The PDK used here is IHP SG13G2 with a modified .lib file: the timing, capacitance and power values were changed, while the .lef, .gds and wire RC files are unchanged. All results below are for the modified .lib, and differ from what the original PDK gives.

$ cat src/rtl/add_sched_if.sv
// ============================================================================
//  add_sched_if : bias stream from the sequencer to the add unit.
//  Rev 1.0
// ============================================================================
`default_nettype none

interface add_sched_if #(
  parameter int QW = 4,
  parameter int XW = 32
);
  logic [QW-1:0][XW-1:0] bias_data;
  logic                  bias_valid;
  logic                  bias_ready;

  modport master (
    output bias_data,
    output bias_valid,
    input  bias_ready
  );

  modport slave (
    input  bias_data,
    input  bias_valid,
    output bias_ready
  );
endinterface

`default_nettype wire

$ cat src/rtl/add_sched.sv
// ============================================================================
//  add_sched : per-layer bias sequencer; streams one latched bias vector per pixel
//  and counts add-unit output handshakes to detect layer completion.  Rev 1.0
// ============================================================================
`default_nettype none

module add_sched #(
  parameter int MAX_PIX = 4096,
  parameter int QW      = 4,
  parameter int XW      = 32,
  parameter int PW      = $clog2(MAX_PIX + 1)
) (
  input  wire logic                  clk,
  input  wire logic                  rstn,
  input  wire logic [QW-1:0][XW-1:0] cfg_bias_i,
  input  wire logic [PW-1:0]         cfg_npix_i,
  input  wire logic                  cfg_valid_i,
  output logic                       cfg_ready_o,
  input  wire logic                  start_i,
  input  wire logic                  flush_i,
  output logic                       busy_o,
  output logic                       done_o,
  add_sched_if.master                bias_if,
  input  wire logic                  sum_valid_i,
  input  wire logic                  sum_ready_i,
  output logic [PW-1:0]              pix_cnt_o,
  output logic                       err_o
);

  typedef enum logic [1:0] {
    S_IDLE = 2'd0,
    S_RUN  = 2'd1,
    S_DONE = 2'd2
  } state_t;

  state_t                state_q;
  logic [QW-1:0][XW-1:0] bias_q;
  logic [PW-1:0]         npix_q;
  logic                  loaded_q;
  logic [PW-1:0]         iss_cnt_q;
  logic [PW-1:0]         cmpl_cnt_q;
  logic [PW-1:0]         cmpl_cnt_d;
  logic                  done_q;
  logic                  err_q;

  logic w_cfg_fire;
  logic w_bias_valid;
  logic w_issue_fire;
  logic w_cmpl_fire;
  logic w_cmpl_ok;

  always_comb begin
    w_cfg_fire   = cfg_valid_i && (state_q == S_IDLE);
    w_bias_valid = (state_q == S_RUN) && (iss_cnt_q < npix_q);
    w_issue_fire = w_bias_valid && bias_if.bias_ready;
    w_cmpl_fire  = sum_valid_i && sum_ready_i;
    // A completion is only legal for a pixel whose bias has already gone out.
    w_cmpl_ok    = w_cmpl_fire && (state_q == S_RUN) && (cmpl_cnt_q < iss_cnt_q);
    cmpl_cnt_d   = cmpl_cnt_q + PW'(1);
  end

  always_ff @(posedge clk) begin
    if (!rstn) begin
      state_q    <= S_IDLE;
      bias_q     <= '0;
      npix_q     <= '0;
      loaded_q   <= 1'b0;
      iss_cnt_q  <= '0;
      cmpl_cnt_q <= '0;
      done_q     <= 1'b0;
      err_q      <= 1'b0;
    end else begin
      done_q <= 1'b0;
      if (w_cmpl_fire && !w_cmpl_ok) begin
        err_q <= 1'b1;
      end
      if (w_cfg_fire) begin
        bias_q   <= cfg_bias_i;
        npix_q   <= cfg_npix_i;
        loaded_q <= 1'b1;
      end
      if (flush_i) begin
        state_q    <= S_IDLE;
        iss_cnt_q  <= '0;
        cmpl_cnt_q <= '0;
      end else begin
        unique case (state_q)
          S_IDLE: begin
            // start_i sees the config registers as they were before this edge
            if (start_i && loaded_q) begin
              iss_cnt_q  <= '0;
              cmpl_cnt_q <= '0;
              if (npix_q == '0) begin
                state_q <= S_DONE;
                done_q  <= 1'b1;
              end else begin
                state_q <= S_RUN;
              end
            end
          end
          S_RUN: begin
            if (w_issue_fire) begin
              iss_cnt_q <= iss_cnt_q + PW'(1);
            end
            if (w_cmpl_ok) begin
              cmpl_cnt_q <= cmpl_cnt_d;
              if (cmpl_cnt_d == npix_q) begin
                state_q <= S_DONE;
                done_q  <= 1'b1;
              end
            end
          end
          S_DONE: begin
            state_q <= S_IDLE;
          end
          default: begin
            state_q <= S_IDLE;
          end
        endcase
      end
    end
  end

  assign cfg_ready_o        = (state_q == S_IDLE);
  assign busy_o             = (state_q != S_IDLE);
  assign done_o             = done_q;
  assign err_o              = err_q;
  assign pix_cnt_o          = cmpl_cnt_q;
  assign bias_if.bias_data  = bias_q;
  assign bias_if.bias_valid = w_bias_valid;

endmodule

`default_nettype wire

$ cat src/flat_wrapper.sv
// flat-port wrapper written by rule: the top's interface ports become plain ports
module add_sched_flat 
#(
  parameter int MAX_PIX = 4096,
  parameter int QW      = 4,
  parameter int XW      = 32,
  parameter int PW      = $clog2(MAX_PIX + 1)
)
  (clk, rstn, cfg_bias_i, cfg_npix_i, cfg_valid_i, cfg_ready_o, start_i, flush_i, busy_o, done_o, sum_valid_i, sum_ready_i, pix_cnt_o, err_o, bias_if_bias_data, bias_if_bias_valid, bias_if_bias_ready);
  add_sched_if #(.QW(QW), .XW(XW)) bias_if_i ();
  input  wire logic clk;
  input  wire logic rstn;
  input  wire logic [QW-1:0][XW-1:0] cfg_bias_i;
  input  wire logic [PW-1:0] cfg_npix_i;
  input  wire logic cfg_valid_i;
  output logic cfg_ready_o;
  input  wire logic start_i;
  input  wire logic flush_i;
  output logic busy_o;
  output logic done_o;
  input  wire logic sum_valid_i;
  input  wire logic sum_ready_i;
  output logic [PW-1:0] pix_cnt_o;
  output logic err_o;
  output wire logic [$bits(bias_if_i.bias_data)-1:0] bias_if_bias_data;
  output wire logic [$bits(bias_if_i.bias_valid)-1:0] bias_if_bias_valid;
  input wire logic [$bits(bias_if_i.bias_ready)-1:0] bias_if_bias_ready;
  assign bias_if_bias_data = bias_if_i.bias_data;
  assign bias_if_bias_valid = bias_if_i.bias_valid;
  assign bias_if_i.bias_ready = bias_if_bias_ready;
  add_sched #(.MAX_PIX(MAX_PIX), .QW(QW), .XW(XW), .PW(PW)) u_core (.clk(clk), .rstn(rstn), .cfg_bias_i(cfg_bias_i), .cfg_npix_i(cfg_npix_i), .cfg_valid_i(cfg_valid_i), .cfg_ready_o(cfg_ready_o), .start_i(start_i), .flush_i(flush_i), .busy_o(busy_o), .done_o(done_o), .bias_if(bias_if_i), .sum_valid_i(sum_valid_i), .sum_ready_i(sum_ready_i), .pix_cnt_o(pix_cnt_o), .err_o(err_o));
endmodule
$ cat config.mk
export PLATFORM = ihp-sg13g2
export DESIGN_NAME = add_sched_flat
export DESIGN_NICKNAME = d
export VERILOG_FILES = /design/src/rtl/add_sched_if.sv /design/src/rtl/add_sched.sv /design/src/flat_wrapper.sv
export SDC_FILE = /design/constraint.sdc
export NUM_CORES = 1
export LEC_CHECK = 0
export BUFFER_PORTS_ARGS = -buffer_cell sg13g2_buf_4
export CORE_ASPECT_RATIO = 0.8
export CORE_UTILIZATION = 55
export CTS_CLUSTER_DIAMETER = 80
export DETAILED_ROUTE_END_ITERATION = 10
export GPL_ROUTABILITY_DRIVEN = 0
export LIB_FILES = /design/modified/sg13g2_stdcell_typ_1p20V_25C.lib
export PLACE_DENSITY = 0.85
export SLEW_MARGIN = 20
export SYNTH_ARGS = -nofsm -noshare
export SYNTH_HDL_FRONTEND = slang
export SYNTH_SLANG_ARGS = --single-unit
export TNS_END_PERCENT = 30
$ cat constraint.sdc
create_clock -name clk -period 2.5 [get_ports clk]
set_clock_uncertainty 0.2 [all_clocks]
set_input_delay 0.125 -clock clk [delete_from_list [all_inputs] [get_ports clk]]
set_output_delay 0.125 -clock clk [all_outputs]
set_load 0.005 [all_outputs]
$ cat ihp-sg13g2_excerpts/config.mk
# From ihp-sg13g2/config.mk (excerpt)
# The design's config.mk overrides what is set with ?=.
export DONT_USE_CELLS += \
sg13g2_lgcp_1 \
sg13g2_sighold \
sg13g2_slgcp_1 \
sg13g2_dfrbp_2
export MIN_ROUTING_LAYER    ?= Metal2
export MAX_ROUTING_LAYER    ?= Metal5
$ cat ihp-sg13g2_excerpts/tech.lef
# From ihp-sg13g2/lef/sg13g2_tech.lef (excerpt)
LAYER Metal1
  TYPE ROUTING ;
  DIRECTION HORIZONTAL ;
  PITCH 0.42 ;
  WIDTH 0.16 ;
END Metal1
LAYER Metal2
  TYPE ROUTING ;
  DIRECTION VERTICAL ;
  PITCH 0.48 ;
  WIDTH 0.20 ;
END Metal2
LAYER Metal3
  TYPE ROUTING ;
  DIRECTION HORIZONTAL ;
  PITCH 0.42 ;
  WIDTH 0.20 ;
END Metal3
LAYER Metal4
  TYPE ROUTING ;
  DIRECTION VERTICAL ;
  PITCH 0.48 ;
  WIDTH 0.20 ;
END Metal4
LAYER Metal5
  TYPE ROUTING ;
  DIRECTION HORIZONTAL ;
  PITCH 0.42 ;
  WIDTH 0.20 ;
END Metal5
# From ihp-sg13g2/lef/sg13g2_stdcell.lef (excerpt)
SITE CoreSite
  CLASS CORE ;
  SIZE 0.48 BY 3.78 ;
END CoreSite
$ cat ihp-sg13g2_excerpts/setRC.tcl
# From ihp-sg13g2/setRC.tcl (excerpt)
# kohm/um and pF/um, for estimates until the routed wires are extracted.
set_layer_rc -layer Metal2 -resistance 2.53519E-03 -capacitance 1.69121E-04
set_layer_rc -layer Metal3 -resistance 1.54329E-03 -capacitance 1.82832E-04
set_layer_rc -layer Metal4 -resistance 6.31424E-04 -capacitance 1.66454E-04
set_layer_rc -layer Metal5 -resistance 6.84051E-04 -capacitance 8.57431E-05
set_wire_rc -signal -resistance 2.07259E-03 -capacitance 1.73072E-04
set_wire_rc -clock -resistance 2.48603E-03 -capacitance 1.44812E-04
$ cat ihp-sg13g2_excerpts/modified/cells.lib
/* Modified .lib (not the original IHP SG13G2 values) */
/* An excerpt, not the whole library; the values are the modified ones that the flow read. It holds,
   for a selection of cell families, the type with the most instances after synthesis of the first
   run. It also covers part of the worst setup path after layout of the first run. Some of that
   path's arcs have their delay table, with only the index points near the path's slews and loads.
   Of an arc's conditions, only those that set its delay on the path are kept. The other tables are
   samples, cut to their first index points. Other cells, attributes and tables are omitted. */
/* /design/modified/sg13g2_stdcell_typ_1p20V_25C.lib (modified) */
library (sg13g2_stdcell_typ_1p20V_25C) {
  delay_model : table_lookup;
  capacitive_load_unit (1,pf);
  leakage_power_unit : "1pW";
  time_unit : "1ns";
  voltage_unit : "1V";
  input_threshold_pct_fall : 50;
  input_threshold_pct_rise : 50;
  nom_voltage : 1.2;
  output_threshold_pct_fall : 50;
  output_threshold_pct_rise : 50;
  slew_lower_threshold_pct_fall : 20;
  slew_lower_threshold_pct_rise : 20;
  slew_upper_threshold_pct_fall : 80;
  slew_upper_threshold_pct_rise : 80;
  power_lut_template (POWER_7x7ds1) {
    variable_1 : input_transition_time;
    variable_2 : total_output_net_capacitance;
  }
  lu_table_template (TIMING_DELAY_7x7ds1) {
    variable_1 : input_net_transition;
    variable_2 : total_output_net_capacitance;
  }
  power_lut_template (passive_POWER_7x1ds1) {
    variable_1 : input_transition_time;
  }
  cell (sg13g2_a21oi_1) {
    area : 9.072;
    cell_leakage_power : 152.254;
    pin (Y) {
      direction : "output";
      function : "!((A1*A2)+B1)";
      max_capacitance : 0.3;
    }
    pin (A1) {
      direction : "input";
      capacitance : 0.0029235;
    }
    pin (A2) {
      direction : "input";
      capacitance : 0.00295801;
    }
    pin (B1) {
      direction : "input";
      capacitance : 0.00279194;
    }
  }
  cell (sg13g2_a22oi_1) {
    area : 10.8486;
    pin (Y) {
      direction : "output";
      function : "!((A1*A2)+(B1*B2))";
      max_capacitance : 0.3;
      timing () {
        related_pin : "A2";
        timing_sense : negative_unate;
        timing_type : combinational;
        when : "(A1 * B1)";
        cell_rise (TIMING_DELAY_7x7ds1) {
          index_1 ("0.0186, 0.0966, 0.174");
          index_2 ("0.001, 0.0234");
          values ( \
            "0.0693723, 0.217152", \
            "0.103324, 0.255325", \
            "0.124578, 0.287368" \
          );
        }
      }
    }
    pin (A1) {
      direction : "input";
      capacitance : 0.0030105;
    }
    pin (A2) {
      direction : "input";
      capacitance : 0.00300282;
    }
    pin (B1) {
      direction : "input";
      capacitance : 0.00294673;
    }
    pin (B2) {
      direction : "input";
      capacitance : 0.00292493;
    }
  }
  cell (sg13g2_and2_1) {
    area : 9.072;
    cell_leakage_power : 159.628;
    pin (X) {
      direction : "output";
      function : "(A*B)";
      max_capacitance : 0.3;
      timing () {
        related_pin : "A";
        timing_sense : positive_unate;
        timing_type : combinational;
        cell_rise (TIMING_DELAY_7x7ds1) {
          index_1 ("0.0186, 0.0966");
          index_2 ("0.001, 0.0234");
          values ( \
            "0.0669605, 0.136433", \
            "0.0994721, 0.169927" \
          );
        }
      }
      internal_power () {
        related_pin : "B";
        rise_power (POWER_7x7ds1) {
          index_1 ("0.0186, 0.0966, 0.174");
          index_2 ("0.001, 0.0234");
          values ( \
            "0.00945607, 0.0099431", \
            "0.00915774, 0.00959372", \
            "0.00910339, 0.00946682" \
          );
        }
      }
    }
    pin (A) {
      direction : "input";
      capacitance : 0.00180522;
    }
    pin (B) {
      direction : "input";
      capacitance : 0.00180065;
    }
  }
  cell (sg13g2_buf_1) {
    area : 7.2576;
    cell_leakage_power : 72.8092;
    pin (X) {
      direction : "output";
      function : "A";
      max_capacitance : 0.3;
      timing () {
        related_pin : "A";
        timing_sense : positive_unate;
        timing_type : combinational;
        cell_fall (TIMING_DELAY_7x7ds1) {
          index_1 ("0.174, 0.3294, 0.6408");
          index_2 ("0.0234, 0.039");
          values ( \
            "0.122598, 0.148892", \
            "0.145942, 0.172164", \
            "0.177954, 0.204203" \
          );
        }
      }
    }
    pin (A) {
      direction : "input";
      capacitance : 0.00172018;
    }
  }
  cell (sg13g2_dfrbpq_1) {
    area : 48.9888;
    cell_leakage_power : 551.357;
    pin (Q) {
      direction : "output";
      function : "IQ";
      max_capacitance : 0.3;
      timing () {
        related_pin : "CLK";
        timing_sense : non_unate;
        timing_type : rising_edge;
        cell_rise (TIMING_DELAY_7x7ds1) {
          index_1 ("0.0186, 0.0966");
          index_2 ("0.0234, 0.039, 0.0648");
          values ( \
            "0.157305, 0.188059, 0.239087", \
            "0.184388, 0.215225, 0.265999" \
          );
        }
      }
    }
    pin (CLK) {
      direction : "input";
      capacitance : 0.00290816;
      internal_power () {
        rise_power (passive_POWER_7x1ds1) {
          index_1 ("0.0186, 0.0966");
          values ( \
            "0.0131457, 0.012686" \
          );
        }
      }
    }
    pin (D) {
      direction : "input";
      capacitance : 0.0014906;
    }
    pin (RESET_B) {
      direction : "input";
      capacitance : 0.00534099;
    }
    ff (IQ,IQN) {
      clear : "RESET_B'";
      clocked_on : "CLK";
      next_state : "D";
    }
  }
  cell (sg13g2_inv_1) {
    area : 5.4432;
    cell_leakage_power : 82.5342;
    pin (Y) {
      direction : "output";
      function : "!(A)";
      max_capacitance : 0.3;
    }
    pin (A) {
      direction : "input";
      capacitance : 0.00275275;
    }
  }
  cell (sg13g2_inv_2) {
    area : 7.2576;
    pin (Y) {
      direction : "output";
      function : "!(A)";
      max_capacitance : 0.6;
      timing () {
        related_pin : "A";
        timing_sense : negative_unate;
        timing_type : combinational;
        cell_fall (TIMING_DELAY_7x7ds1) {
          index_1 ("0.0966, 0.174");
          index_2 ("0.001, 0.0468");
          values ( \
            "0.0390086, 0.133664", \
            "0.0489769, 0.172357" \
          );
        }
      }
    }
    pin (A) {
      direction : "input";
      capacitance : 0.00544788;
    }
  }
  cell (sg13g2_mux2_1) {
    area : 18.144;
    cell_leakage_power : 184.754;
    pin (X) {
      direction : "output";
      function : "(!S*A0)+(S*A1)";
      max_capacitance : 0.3;
      timing () {
        related_pin : "A0";
        timing_sense : positive_unate;
        timing_type : combinational;
        cell_rise (TIMING_DELAY_7x7ds1) {
          index_1 ("0.0186, 0.0966, 0.174");
          index_2 ("0.001, 0.0234, 0.039");
          values ( \
            "0.0536561, 0.101618, 0.131766", \
            "0.0777754, 0.125964, 0.156177", \
            "0.0941884, 0.142983, 0.173293" \
          );
        }
      }
      internal_power () {
        related_pin : "S";
        rise_power (POWER_7x7ds1) {
          index_1 ("0.0186, 0.0966");
          index_2 ("0.001, 0.0234");
          values ( \
            "0.0136152, 0.0141861", \
            "0.0134781, 0.0140201" \
          );
        }
      }
    }
    pin (A0) {
      direction : "input";
      capacitance : 0.00197419;
    }
    pin (A1) {
      direction : "input";
      capacitance : 0.00204807;
    }
    pin (S) {
      direction : "input";
      capacitance : 0.00358572;
    }
  }
  cell (sg13g2_nand2b_1) {
    area : 9.072;
    cell_leakage_power : 135.049;
    pin (Y) {
      direction : "output";
      function : "!(!A_N*B)";
      max_capacitance : 0.3;
      timing () {
        related_pin : "A_N";
        timing_sense : positive_unate;
        timing_type : combinational;
        cell_rise (TIMING_DELAY_7x7ds1) {
          index_1 ("0.0186, 0.0966");
          index_2 ("0.001, 0.0234");
          values ( \
            "0.0375047, 0.0846454", \
            "0.0615176, 0.109069" \
          );
        }
      }
    }
    pin (A_N) {
      direction : "input";
      capacitance : 0.00188343;
    }
    pin (B) {
      direction : "input";
      capacitance : 0.00254131;
    }
  }
  cell (sg13g2_nor2_1) {
    area : 7.2576;
    cell_leakage_power : 66.3388;
    pin (Y) {
      direction : "output";
      function : "!(A+B)";
      max_capacitance : 0.3;
      timing () {
        related_pin : "A";
        timing_sense : negative_unate;
        timing_type : combinational;
        cell_rise (TIMING_DELAY_7x7ds1) {
          index_1 ("0.0186, 0.0966, 0.174");
          index_2 ("0.001, 0.0234");
          values ( \
            "0.0314609, 0.129688", \
            "0.049208, 0.15303", \
            "0.058851, 0.173397" \
          );
        }
      }
    }
    pin (A) {
      direction : "input";
      capacitance : 0.00297987;
    }
    pin (B) {
      direction : "input";
      capacitance : 0.00286068;
    }
  }
  cell (sg13g2_o21ai_1) {
    area : 9.072;
    cell_leakage_power : 173.497;
    pin (Y) {
      direction : "output";
      function : "!((A1+A2)*B1)";
      max_capacitance : 0.3;
      timing () {
        related_pin : "A2";
        timing_sense : negative_unate;
        timing_type : combinational;
        cell_fall (TIMING_DELAY_7x7ds1) {
          index_1 ("0.0966, 0.174");
          index_2 ("0.001, 0.0234, 0.039");
          values ( \
            "0.0706991, 0.190677, 0.264145", \
            "0.0850566, 0.223347, 0.300297" \
          );
        }
      }
    }
    pin (A1) {
      direction : "input";
      capacitance : 0.00337155;
    }
    pin (A2) {
      direction : "input";
      capacitance : 0.0033406;
    }
    pin (B1) {
      direction : "input";
      capacitance : 0.00320963;
    }
  }
  cell (sg13g2_or2_1) {
    area : 9.072;
    cell_leakage_power : 80.4265;
    pin (X) {
      direction : "output";
      function : "(A+B)";
      max_capacitance : 0.3;
      timing () {
        related_pin : "A";
        timing_sense : positive_unate;
        timing_type : combinational;
        cell_rise (TIMING_DELAY_7x7ds1) {
          index_1 ("0.0186, 0.0966, 0.174");
          index_2 ("0.001, 0.0234, 0.039");
          values ( \
            "0.035511, 0.0770748, 0.104438", \
            "0.0589242, 0.100818, 0.128214", \
            "0.0740231, 0.116464, 0.143835" \
          );
        }
      }
    }
    pin (A) {
      direction : "input";
      capacitance : 0.00182687;
    }
    pin (B) {
      direction : "input";
      capacitance : 0.00169987;
    }
  }
  cell (sg13g2_tiehi) {
    area : 7.2576;
    cell_leakage_power : 42.3883;
    pin (L_HI) {
      direction : "output";
      function : "1";
    }
  }
  cell (sg13g2_xor2_1) {
    area : 14.5152;
    cell_leakage_power : 186.665;
    pin (X) {
      direction : "output";
      function : "(A^B)";
      max_capacitance : 0.3;
      timing () {
        related_pin : "A";
        timing_sense : non_unate;
        timing_type : combinational;
        cell_rise (TIMING_DELAY_7x7ds1) {
          index_1 ("0.0186, 0.0966");
          index_2 ("0.001, 0.0234, 0.039");
          values ( \
            "0.0446319, 0.144907, 0.213585", \
            "0.0663781, 0.170063, 0.238965" \
          );
        }
      }
    }
    pin (A) {
      direction : "input";
      capacitance : 0.00488348;
    }
    pin (B) {
      direction : "input";
      capacitance : 0.00436527;
    }
  }
}
Results with the modified .lib:
Yosys cells after proc, flatten, opt, wreduce, memory -nomap -nowiden
Index checks and enable logic that the tools add are counted.
- add/subtract/negate cells: 2
- $lt $le $gt $ge: 2
- equal/unequal tests: 6
- multiplexer cells: 15
- bitwise logic cells: 1
- reductions and logical operators: 17
- operators by type and width (kind ; number):
    one-hot mux 13 bit (2 select lines) ; 2
    two-way mux 13 bit ; 3
    adder 13 x 1 -> 13 bit, second input constant ; 2
    less-than comparator 13 bit ; 2
    equality test 13 bit ; 1
    logical NOT 13 bit ; 1
    AND reduction 3 bit ; 3
    logical AND 1 bit ; 8
    two-way mux 2 bit ; 4
    inequality test 2 x 1 -> 1 bit, second input constant ; 3
    two-way mux 1 bit ; 4
    one-hot mux 2 bit (2 select lines) ; 1
    nonzero test 2 bit ; 2
    equality test 2 x 1 -> 1 bit, second input constant ; 1
    logical NOT 2 bit ; 1
    inequality test 2 bit, second input constant ; 1
    one-hot mux 1 bit (2 select lines) ; 1
    OR reduction 2 bit ; 1
    logical NOT 1 bit ; 1
    NOT 1 bit ; 1
- bits in registers: 172
- output and inout port bits: 146

Longest topological paths before layout
Gate-level depths: netlist of the first run.
- depth in word-level cells: 5
- gate-level depth with buffers: 10

Least setup slack after synthesis of the first run
OpenSTA, ideal clock, no wires.
- kind: flip-flop to flip-flop
- start point: register u_core.iss_cnt_q[3]
- end point: register u_core.iss_cnt_q[12]
- setup time: 84 ps
- data arrival time: 1164 ps
- required time: 2216 ps
- path slack: 1053 ps
- cell stages (with the launch flop): 10
- path buffers: 2
- period minus slack after synthesis: 1447 ps
- cells stage by stage: dfrbpq_1 -> buf_8 -> and4_1 -> buf_8 -> and4_1 -> and2_2 -> and2_2 -> and3_2 -> and3_2 -> a21o_1
- word-level cells in the longest chain between the ends: 5
- elaborated cells between the ends (all ways): 8
- classes of those cells: add/sub (1); order compare (1); eq/ne (1); mux (2); reduce/logical (3)
- RTL lines (element ; RTL line ; text):
    start: declaration ; add_sched.sv:40 ; logic [PW-1:0] iss_cnt_q;
    start signal: assignment ; add_sched.sv:103 ; iss_cnt_q <= iss_cnt_q + PW'(1);
    less-than comparator 13 bit ; add_sched.sv:54 ; w_bias_valid = (state_q == S_RUN) && (iss_cnt_q < npix_q);
    logical AND 1 bit ; add_sched.sv:54 ;
    logical AND 1 bit ; add_sched.sv:55 ; w_issue_fire = w_bias_valid && bias_if.bias_ready;
    inequality test 2 x 1 -> 1 bit (no source line) ; n/a ;
    AND reduction 3 bit (no source line) ; n/a ;
Parallel ways exist; a longest one is shown, timed or not. The select of a mux whose other input is x is not followed.
A chain may end at the register's enable or synchronous reset.

Final worst setup path of the first run
- start point: register u_core.cmpl_cnt_q[2] (netlist: u_core.pix_cnt_o[2])
- end point: register u_core.cmpl_cnt_q[4] (netlist: u_core.pix_cnt_o[4])
- word-level cells in the longest chain between the ends: 4
- elaborated cells between the ends (all ways): 7
- classes of those cells: add/sub (1); order compare (1); eq/ne (1); mux (2); reduce/logical (2)
- RTL lines (element ; RTL line ; text):
    start: declaration ; add_sched.sv:41 ; logic [PW-1:0] cmpl_cnt_q;
    start signal: assignment ; add_sched.sv:106 ; cmpl_cnt_q <= cmpl_cnt_d;
    less-than comparator 13 bit ; add_sched.sv:58 ; w_cmpl_ok = w_cmpl_fire && (state_q == S_RUN) && (cmpl_cnt_q < iss_cnt_q);
    logical AND 1 bit ; add_sched.sv:58 ;
    inequality test 2 x 1 -> 1 bit (no source line) ; n/a ;
    AND reduction 3 bit (no source line) ; n/a ;
Parallel ways exist; a longest one is shown, timed or not. The select of a mux whose other input is x is not followed.

Cells and area after synthesis of the first run, for the excerpt's cell types
- cells by type (library cell ; number ; area of all instances (um^2)):
    dfrbpq_1 ; 172 ; 8426.1
    and2_1 ; 152 ; 1378.9
    mux2_1 ; 145 ; 2630.9
    buf_1 ; 62 ; 450.0
    o21ai_1 ; 35 ; 317.5
    nor2_1 ; 31 ; 225.0
    inv_1 ; 31 ; 168.7
    nand2b_1 ; 25 ; 226.8
    a21oi_1 ; 20 ; 181.4
    a22oi_1 ; 18 ; 195.3
    xor2_1 ; 8 ; 116.1
    or2_1 ; 3 ; 27.2
    inv_2 ; 1 ; 7.3
    tiehi ; 1 ; 7.3
    types not in the excerpt (22) ; 151 ; 1683.8
    all cells ; 855 ; 16042.2

Worst setup path after layout of the first run, arc by arc
Extracted parasitics: loads include the wires, and delays are computed at the effective capacitance, not at the whole load.
- kind: flip-flop to flip-flop
- launch clock arrival: 0.2451 ns
- arcs (library cell ; timing arc ; transitions ; input wire delay (ns) ; input transition (ns) ; fanout ; load capacitance (pF) ; arc delay (ns)):
    dfrbpq_1 ; CLK to Q ; rise to rise ; 0.0000 ; 0.0215 ; 7 ; 0.0329 ; 0.1768
    inv_2 ; A to Y ; rise to fall ; 0.0005 ; 0.0986 ; 3 ; 0.0168 ; 0.0721
    a221oi_1 ; A2 to Y ; fall to rise ; 0.0001 ; 0.0508 ; 1 ; 0.0061 ; 0.1995
    o21ai_1 ; A2 to Y ; rise to fall ; 0.0001 ; 0.1602 ; 1 ; 0.0065 ; 0.1155
    a221oi_1 ; B1 to Y ; fall to rise ; 0.0001 ; 0.0706 ; 2 ; 0.0167 ; 0.2885
    o21ai_1 ; A1 to Y ; rise to fall ; 0.0003 ; 0.2996 ; 8 ; 0.0401 ; 0.3659
    buf_1 ; A to X ; fall to fall ; 0.0005 ; 0.3008 ; 6 ; 0.0256 ; 0.1451
    a22oi_1 ; A2 to Y ; fall to rise ; 0.0002 ; 0.0663 ; 1 ; 0.0053 ; 0.1190
    o21ai_1 ; B1 to Y ; rise to fall ; 0.0000 ; 0.0948 ; 1 ; 0.0036 ; 0.0722
- data arrival time: 1.8014 ns
- required time: 2.4571 ns
- path slack: 0.6557 ns

Results with the modified .lib:
==> results of run 1 <==
## critical path: stages, from the launching register on
cell and delay, ns:
dfrbpq_1 0.18, inv_2 0.07, a221oi_1 0.20, o21ai_1 0.12, a221oi_1 0.29, o21ai_1 0.37
buf_1 0.15, a22oi_1 0.12, o21ai_1 0.07
## through the flow
step / util, % / hold WS [ns] / setup WS [ns]
floorplan: - / 0.00529 / 1.05
global placement: 73.7 / 0.0145 / 0.847
detailed placement: 73.7 / 0.0257 / 0.685
CTS: 87.9 / 0.0293 / 0.669
global route: 87.9 / 0.0468 / 0.510
finish: 87.9 / 0.0438 / 0.656
## flip-flops by register name, indices dropped and copies added, names as in the netlist
register	flops
u_core.loaded_q	1
u_core.iss_cnt_q	13
u_core.npix_q	13
u_core.err_o	1
u_core.bias_if.bias_data	128
u_core.done_o	1
u_core.state_q	2
u_core.pix_cnt_o	13
## cell type report
cell class	count	area (um2)
inverters	32	176
flip-flops and latches	172	8430
tie cells	172	1250
repair buffers	504	7130
fillers	669	3470
multi-input cells	566	6680
clock buffers	61	1680
## layout by cell type (no fill, tap or decap), drive strengths merged
master       instances
a21oi               20
nor3                12
and3                 4
nor4                 8
nor2b               21
and2               154
o21ai               35
xnor2                5
buf                417
dfrbpq             172
or3                  1
inv                 32
nand3               14
and4                 4
mux2               145
xor2                 8
nand4               15
nand2               22
a21o                 6
nor2                31
dlygate4sd3        148
nand3b               2
a22oi               18
a221oi              12
tiehi              172
or2                  3
nand2b              26
## cell families after synthesis
group / Yosys count
and+or+nand+nor: 317
DFF: 172
muxes: 145
buffers and inverters: 116
AOI/OAI and AO/OA: 91
xor gates and xnor gates: 13
other: 1
## power groups by stage
stage	registers (mW)	clock network, mW	logic, mW
detailed placement	4.81	0	1.05
global route	4.81	4.40	1.43
finish	4.80	4.29	1.37
CTS	4.78	4.21	1.29
floorplan	4.76	0	0.568
global placement	4.80	0	1.03
## how the worst max path moves through the flow
stage	end	cells past startpoint	slack, ns	startpoint
floorplan	u_core.iss_cnt_q[12]	9	1.05	u_core.iss_cnt_q[3]
global placement	u_core.pix_cnt_o[1]	8	0.85	u_core.pix_cnt_o[2]
detailed placement	u_core.pix_cnt_o[4]	8	0.69	u_core.pix_cnt_o[2]
CTS	u_core.pix_cnt_o[4]	8	0.67	u_core.pix_cnt_o[2]
global route	u_core.pix_cnt_o[1]	8	0.51	u_core.pix_cnt_o[2]
finish	u_core.pix_cnt_o[4]	8	0.66	u_core.pix_cnt_o[2]
## what timing repair did
item                                   4_1_cts  5_1_grt
hold buffers                               148        0
setup endpoints to repair                    0        0
endpoints found under the hold margin      157        0
## routing by layer
| layer | vias to the layer above | GRT usage, % | wire length [um] |
|---|---|---|---|
| Metal1 | 4136 | - | - |
| Metal4 | 6 | 2.08 | 4770 |
| Metal3 | 633 | 22.5 | 20500 |
| Metal5 | - | 0 | 46 |
| Metal2 | 4570 | 45.1 | 28800 |
==> summary.txt, run 1 <==
Outcome
  – Outcome: finished, violations left
  – Failing checks: fanout limit

Cells and area
  – Fraction of layout cells with a size suffix above 1: 24.2%
  – Final Net Count: 1646
  – Layout Area Growth over Synthesis: 57.9%
  – Antenna Cells: 0
  – Non-filler cells, final: 1507
  – Final instance area: 0.0253 mm2

Power and ir drop
  – Max VDD drop: 0.0110 V
  – Leak: 428 nW
  – Clk pwr share: 41.0%
  – Switching part of the total: 13.9%
  – Sw power: 1.45 mW
  – Gate power share: 13.1%
  – Internal power: 9.01 mW
  – Seq pwr share: 45.9%
  – Pwr Density: 413 mW/mm2
  – Pwr Total: 10.5 mW

Global route
  – Antenna violations before repair: 0
  – First-pass GRT wire length: 79200 um
  – Vias in the first global route: 9378
  – Largest net degree at the start of global routing: 17
  – Total grt overflow: 0
  – GRT Overall Usage: 16.8%

Min path
  – Worst hold path class: flop to flop
  – Hold Path End: u_core.loaded_q
  – Hold_sp: u_core.loaded_q
  – Worst Hold Depth: 2

Critical path
  – FF-to-FF path depth: 8
  – CP max FO: 8
  – CP Class: flop to flop
  – Worst r2r src: u_core.pix_cnt_o[2]
  – CP arrival: 1.80 ns
  – Reg-to-reg endpoint: u_core.pix_cnt_o[4]
  – Critical Path RT: 2.46 ns
  – Startpoint types: flop
  – Crit. End Element: flop
  – Reg-to-reg slack, setup: 0.66 ns

Drt
  – Avg WL per Cell: 35.9 um
  – Via count: 9345
  – Post-DRT Antenna Nets: 0
  – Total Wirelength: 54100 um
  – DRT Pass-1 Iters: 5
  – Detailed router's first-iteration violation count: 1027
  – Via density: 6.20
  – # DRC: 0

STA
  – Max-fanout violation count: 1
  – Setup TNS: 0 ns
  – Final hold vios: 0
  – Minimum clock period after layout: 1.84 ns
  – Rel. slew slack: 80.8%
  – Worst slew pin tran: 0.480 ns
  – Tcrit/Tclk final: 73.8%
  – F_max: 0.542 GHz
  – Final setup viols: 0
  – RSZ-0062 raised after global routing: no
  – Slew Limit Fails: 0

Synth
  – Synth area leader: dfrbpq_1
  – Syn avg cell area: 18.8 um2
  – Register area share after synthesis: 52.5%
  – Synth area leaders: dfrbpq_1, mux2_1, and2_1
  – Synth top cells by count: dfrbpq_1, and2_1, mux2_1, buf_1, o21ai_1
  – Yosys Warn Count: 1
  – Yosys reg bits: 172
  – Yosys cell types: 36
  – Compound-gate portion of the synthesized area: 5.89%
  – Most common cell in the synthesized netlist: dfrbpq_1
  – XOR/XNOR share of the synthesized area: 1.18%
  – Synthesized instance count: 855
  – Mapped Area: 0.0160 mm2
  – Synth Flop Type: dfrbpq_1
  – Post-synthesis mux area share: 16.4%
  – Largest family of logic cells by synthesized area: simple AND/OR/NAND/NOR gates
  – Post-synthesis simple-gate area fraction: 18.1%
  – Post-synth top area share: 52.5%

Clock tree
  – PostCTS Resize Cnt: 0
  – CTS tree: built
  – Num CTS Buffers: 49
  – Clock sinks: 172
  – Root Driver: buf_8
  – Clk slew on worst S/H paths: 0.02 ns
  – Post-CTS Setup Bufs: 0
  – Clk buf depth: 3
  – Clk Latency, worst-skew pair: 0.25 ns
  – H-tree Lvls: 5

Floorplan
  – Rows: 40
  – Number of I/O pins: 295
  – Die Span Y: 188 um
  – Die width: 226 um
  – Core area: 0.0288 mm2
  – Die Area: 0.0424 mm2
  – Starting Density: 55.7%
  – # Taps: 0

Placed design
  – Inst Count DP: 1298
  – PortBufs: 294
  – HPWL after detailed placement: 31100 um
  – Cell Area, Placed: 0.0212 mm2

Job
  – Max Cap Violations: 0
No activity file was read; power rests on OpenSTA's default activity.
==> inputs of run 2 (changes only) <==
Settings changed: CORE_UTILIZATION 55 to 48, PLACE_DENSITY 0.85 to 0.79.
Clock period 2.5 ns to 1.5 ns, I/O delays scaled along.
Results with the modified .lib:
==> run 2 against run 1 <==
- the run ends with fanout limit, setup timing unresolved
- sequential share of layout area down 0.37 points
- worst hold slack worse by 0.021 ns
- fmax up 22%
- global-route usage down 3.8 points
- final area up 1.2%
- final cell count up 2.3%
- register-to-register slack worse by 0.67 ns
- count of clock-buffer cells in the layout unchanged
- critical path depth up 1
- die area up 12%
- setup slack worse by 0.67 ns
- largest cell class unchanged
- largest power group unchanged
- highest routed layer unchanged
==> summary.txt, run 2 (synthesized netlist as in run 1, its figures left out) <==
Floorplan
  – Die width: 239 um (was 226 um)
  – Starting Density: 49.5% (was 55.7%)
  – Die Span Y: 199 um (was 188 um)
  – Number of I/O pins: 295 (unchanged)
  – Die Area: 0.0475 mm2 (was 0.0424 mm2)
  – Core area: 0.0324 mm2 (was 0.0288 mm2)
  – Rows: 42 (was 40)
  – # Taps: 0 (unchanged)

Critical path
  – Reg-to-reg endpoint: u_core.pix_cnt_o[2] (was u_core.pix_cnt_o[4])
  – CP arrival: 1.46 ns (was 1.80 ns)
  – CP max FO: 6 (was 8)
  – FF-to-FF path depth: 9 (was 8)
  – Startpoint types: flop (unchanged)
  – CP Cell Sequence: nand2b_1 -> a221oi_1 -> o21ai_1 -> a221oi_1 -> buf_2 -> o21ai_1 -> buf_4 -> a22oi_1 -> o21ai_1 (was inv_2 -> a221oi_1 -> o21ai_1 -> a221oi_1 -> o21ai_1 -> buf_1 -> a22oi_1 -> o21ai_1)
  – CP max stage delay: 0.20 ns (was 0.37 ns)
  – Critical path startpoint: u_core.iss_cnt_q[1] (was u_core.pix_cnt_o[2])
  – Worst path slowest cell: a221oi_1 (was o21ai_1)
  – Critical Path RT: 1.44 ns (was 2.46 ns)
  – Crit. End Element: flop (unchanged)
  – Worst r2r src: u_core.iss_cnt_q[1] (was u_core.pix_cnt_o[2])
  – Cell mode on critical path: o21ai_1 (unchanged)
  – Timing endpoint of the critical path: u_core.pix_cnt_o[2] (was u_core.pix_cnt_o[4])
  – Reg-to-reg slack, setup: -0.01 ns (was 0.66 ns)
  – CP Class: flop to flop (unchanged)

Placed design
  – PortBufs: 294 (unchanged)
  – HPWL after detailed placement: 30800 um (was 31100 um)
  – Inst Count DP: 1321 (was 1298)
  – Cell Area, Placed: 0.0214 mm2 (was 0.0212 mm2)

Global route
  – Antenna violations before repair: 0 (unchanged)
  – Vias in the first global route: 8935 (was 9378)
  – Total grt overflow: 0 (unchanged)
  – First-pass GRT wire length: 69700 um (was 79200 um)
  – GRT Overall Usage: 13.0% (was 16.8%)
  – Largest net degree at the start of global routing: 17 (unchanged)

STA
  – Post-route setup slack: -0.0149 ns (was 0.656 ns)
  – Max-fanout violation count: 1 (unchanged)
  – F_max: 0.660 GHz (was 0.542 GHz)
  – Minimum clock period after layout: 1.51 ns (was 1.84 ns)
  – RSZ-0062 raised after global routing: yes (was no)
  – Final setup viols: 4 (was 0)
  – Rel. slew slack: 83.7% (was 80.8%)
  – Final hold vios: 0 (unchanged)
  – Tcrit/Tclk final: 101% (was 73.8%)
  – Slew Limit Fails: 0 (unchanged)
  – Worst slew pin tran: 0.410 ns (was 0.480 ns)

Drt
  – Total Wirelength: 47200 um (was 54100 um)
  – Post-DRT Antenna Nets: 0 (unchanged)
  – Detailed router's first-iteration violation count: 612 (was 1027)
  – Metal4 Wirelength: 1890 um (was 4770 um)
  – Metal3 wire length: 18700 um (was 20500 um)
  – Avg WL per Cell: 30.6 um (was 35.9 um)
  – DRT Pass-1 Iters: 5 (unchanged)
  – Via count: 8525 (was 9345)
  – # DRC: 0 (unchanged)
  – Via density: 5.53 (was 6.20)
  – Metal2 WL: 26600 um (was 28800 um)

Clock tree
  – Num CTS Buffers: 49 (unchanged)
  – Clk slew on worst S/H paths: 0.02 ns (about the same)
  – Root Driver: buf_8 (unchanged)
  – Clk buf depth: 3 (unchanged)
  – Clk Latency, worst-skew pair: 0.24 ns (was 0.25 ns)
  – CTS tree: built (unchanged)
  – Clock sinks: 172 (unchanged)
  – H-tree Lvls: 5 (unchanged)

Cells and area
  – Final Net Count: 1680 (was 1646)
  – Fraction of layout cells with a size suffix above 1: 25.1% (was 24.2%)
  – Commonest non-fill, non-tap cell in the layout: buf_4 (unchanged)
  – Final instance area: 0.0256 mm2 (was 0.0253 mm2)
  – Non-filler cells, final: 1541 (was 1507)
  – Max reg flops: 128 (unchanged)
  – Layout Area Growth over Synthesis: 59.9% (was 57.9%)
  – Antenna Cells: 0 (unchanged)
  – Most frequent cells in the layout: buf_4, tiehi, dfrbpq_1 (was buf_4, dfrbpq_1, tiehi)

Job
  – Max Cap Violations: 0 (unchanged)

Power and ir drop
  – Pwr Density: 674 mW/mm2 (was 413 mW/mm2)
  – Max VDD drop: 0.00780 V (was 0.0110 V)
  – Leak: 550 nW (was 428 nW)

Outcome
  – Outcome: finished, violations left (unchanged)
  – Failing checks: fanout limit, setup timing (was fanout limit)

Min path
  – Worst hold path class: flop to flop (unchanged)
-- run 2: layout make-up --
type | count | area, um2
fillers | 1125 | 6740
inverters | 32 | 176
multi-input cells | 566 | 6690
tie cells | 172 | 1250
flip-flops and latches | 172 | 8430
clock buffers | 61 | 1680
repair buffers | 538 | 7420
-- run 2: metrics by stage --
stage / power [mW] / setup WS [ns] / hold slack (ns) / utilization [%] / setup TNS, ns
4_1_cts: 17.2 / 0.00189 / 0.0230 / 79.0 / 0
2_1_floorplan: 8.88 / 0.0529 / -0.0193 / - / 0
5_1_grt: 17.7 / -0.0987 / 0.0418 / 79.2 / -1.19
6_report: 17.3 / -0.0149 / 0.0231 / 79.2 / -0.0298
3_5_place_dp: 9.77 / -0.0118 / 0.0193 / 66.1 / -0.0169
3_3_place_gp: 9.74 / 0.0274 / 0.0182 / 66.1 / 0
-- run 2: per-layer routing --
layer | GRT usage, % | part of all wire [%] | vias up
Metal4 | 0.524 | 4.0 | 2
Metal2 | 34.9 | 56 | 4015
Metal5 | 0.116 | 0.087 | -
Metal3 | 18.5 | 40 | 297
Metal1 | - | - | 4211
-- run 2: timing repair --
action | in CTS | in global routing
cloned | 0 | 0
endpoints found under the setup margin | 13 | 25
hold buffers | 148 | 0
setup buffers | 6 | 5
resized for setup | 8 | 8
hold endpoints to repair | 159 | 0
pin swaps | 6 | 15
-- run 2: critical path, delay by kind of cell (launching register included) --
kind	cells	cell delay [ns]
flops	1	0.13
simple gates	1	0.06
buf+inv	2	0.18
compound gates	6	0.85
-- run 2: power by group --
part	internal (mW)	switching [mW]	total (mW)
Sequential	7.83	0.150	7.97
Clock	5.57	1.48	7.05
Combinational	1.65	0.609	2.26
Total	15.0	2.24	17.3
-- run 2: worst min path at each step --
stage	depth (start not counted)	slack (ns)	startpoint	endpoint
after floorplan	2	-0.02	cfg_valid_i	u_core.loaded_q
after global placement	2	0.02	u_core.loaded_q	u_core.loaded_q
after detailed placement	2	0.02	u_core.loaded_q	u_core.loaded_q
after CTS	2	0.02	u_core.loaded_q	u_core.loaded_q
after global routing	2	0.04	u_core.loaded_q	u_core.loaded_q
final	2	0.02	u_core.loaded_q	u_core.loaded_q
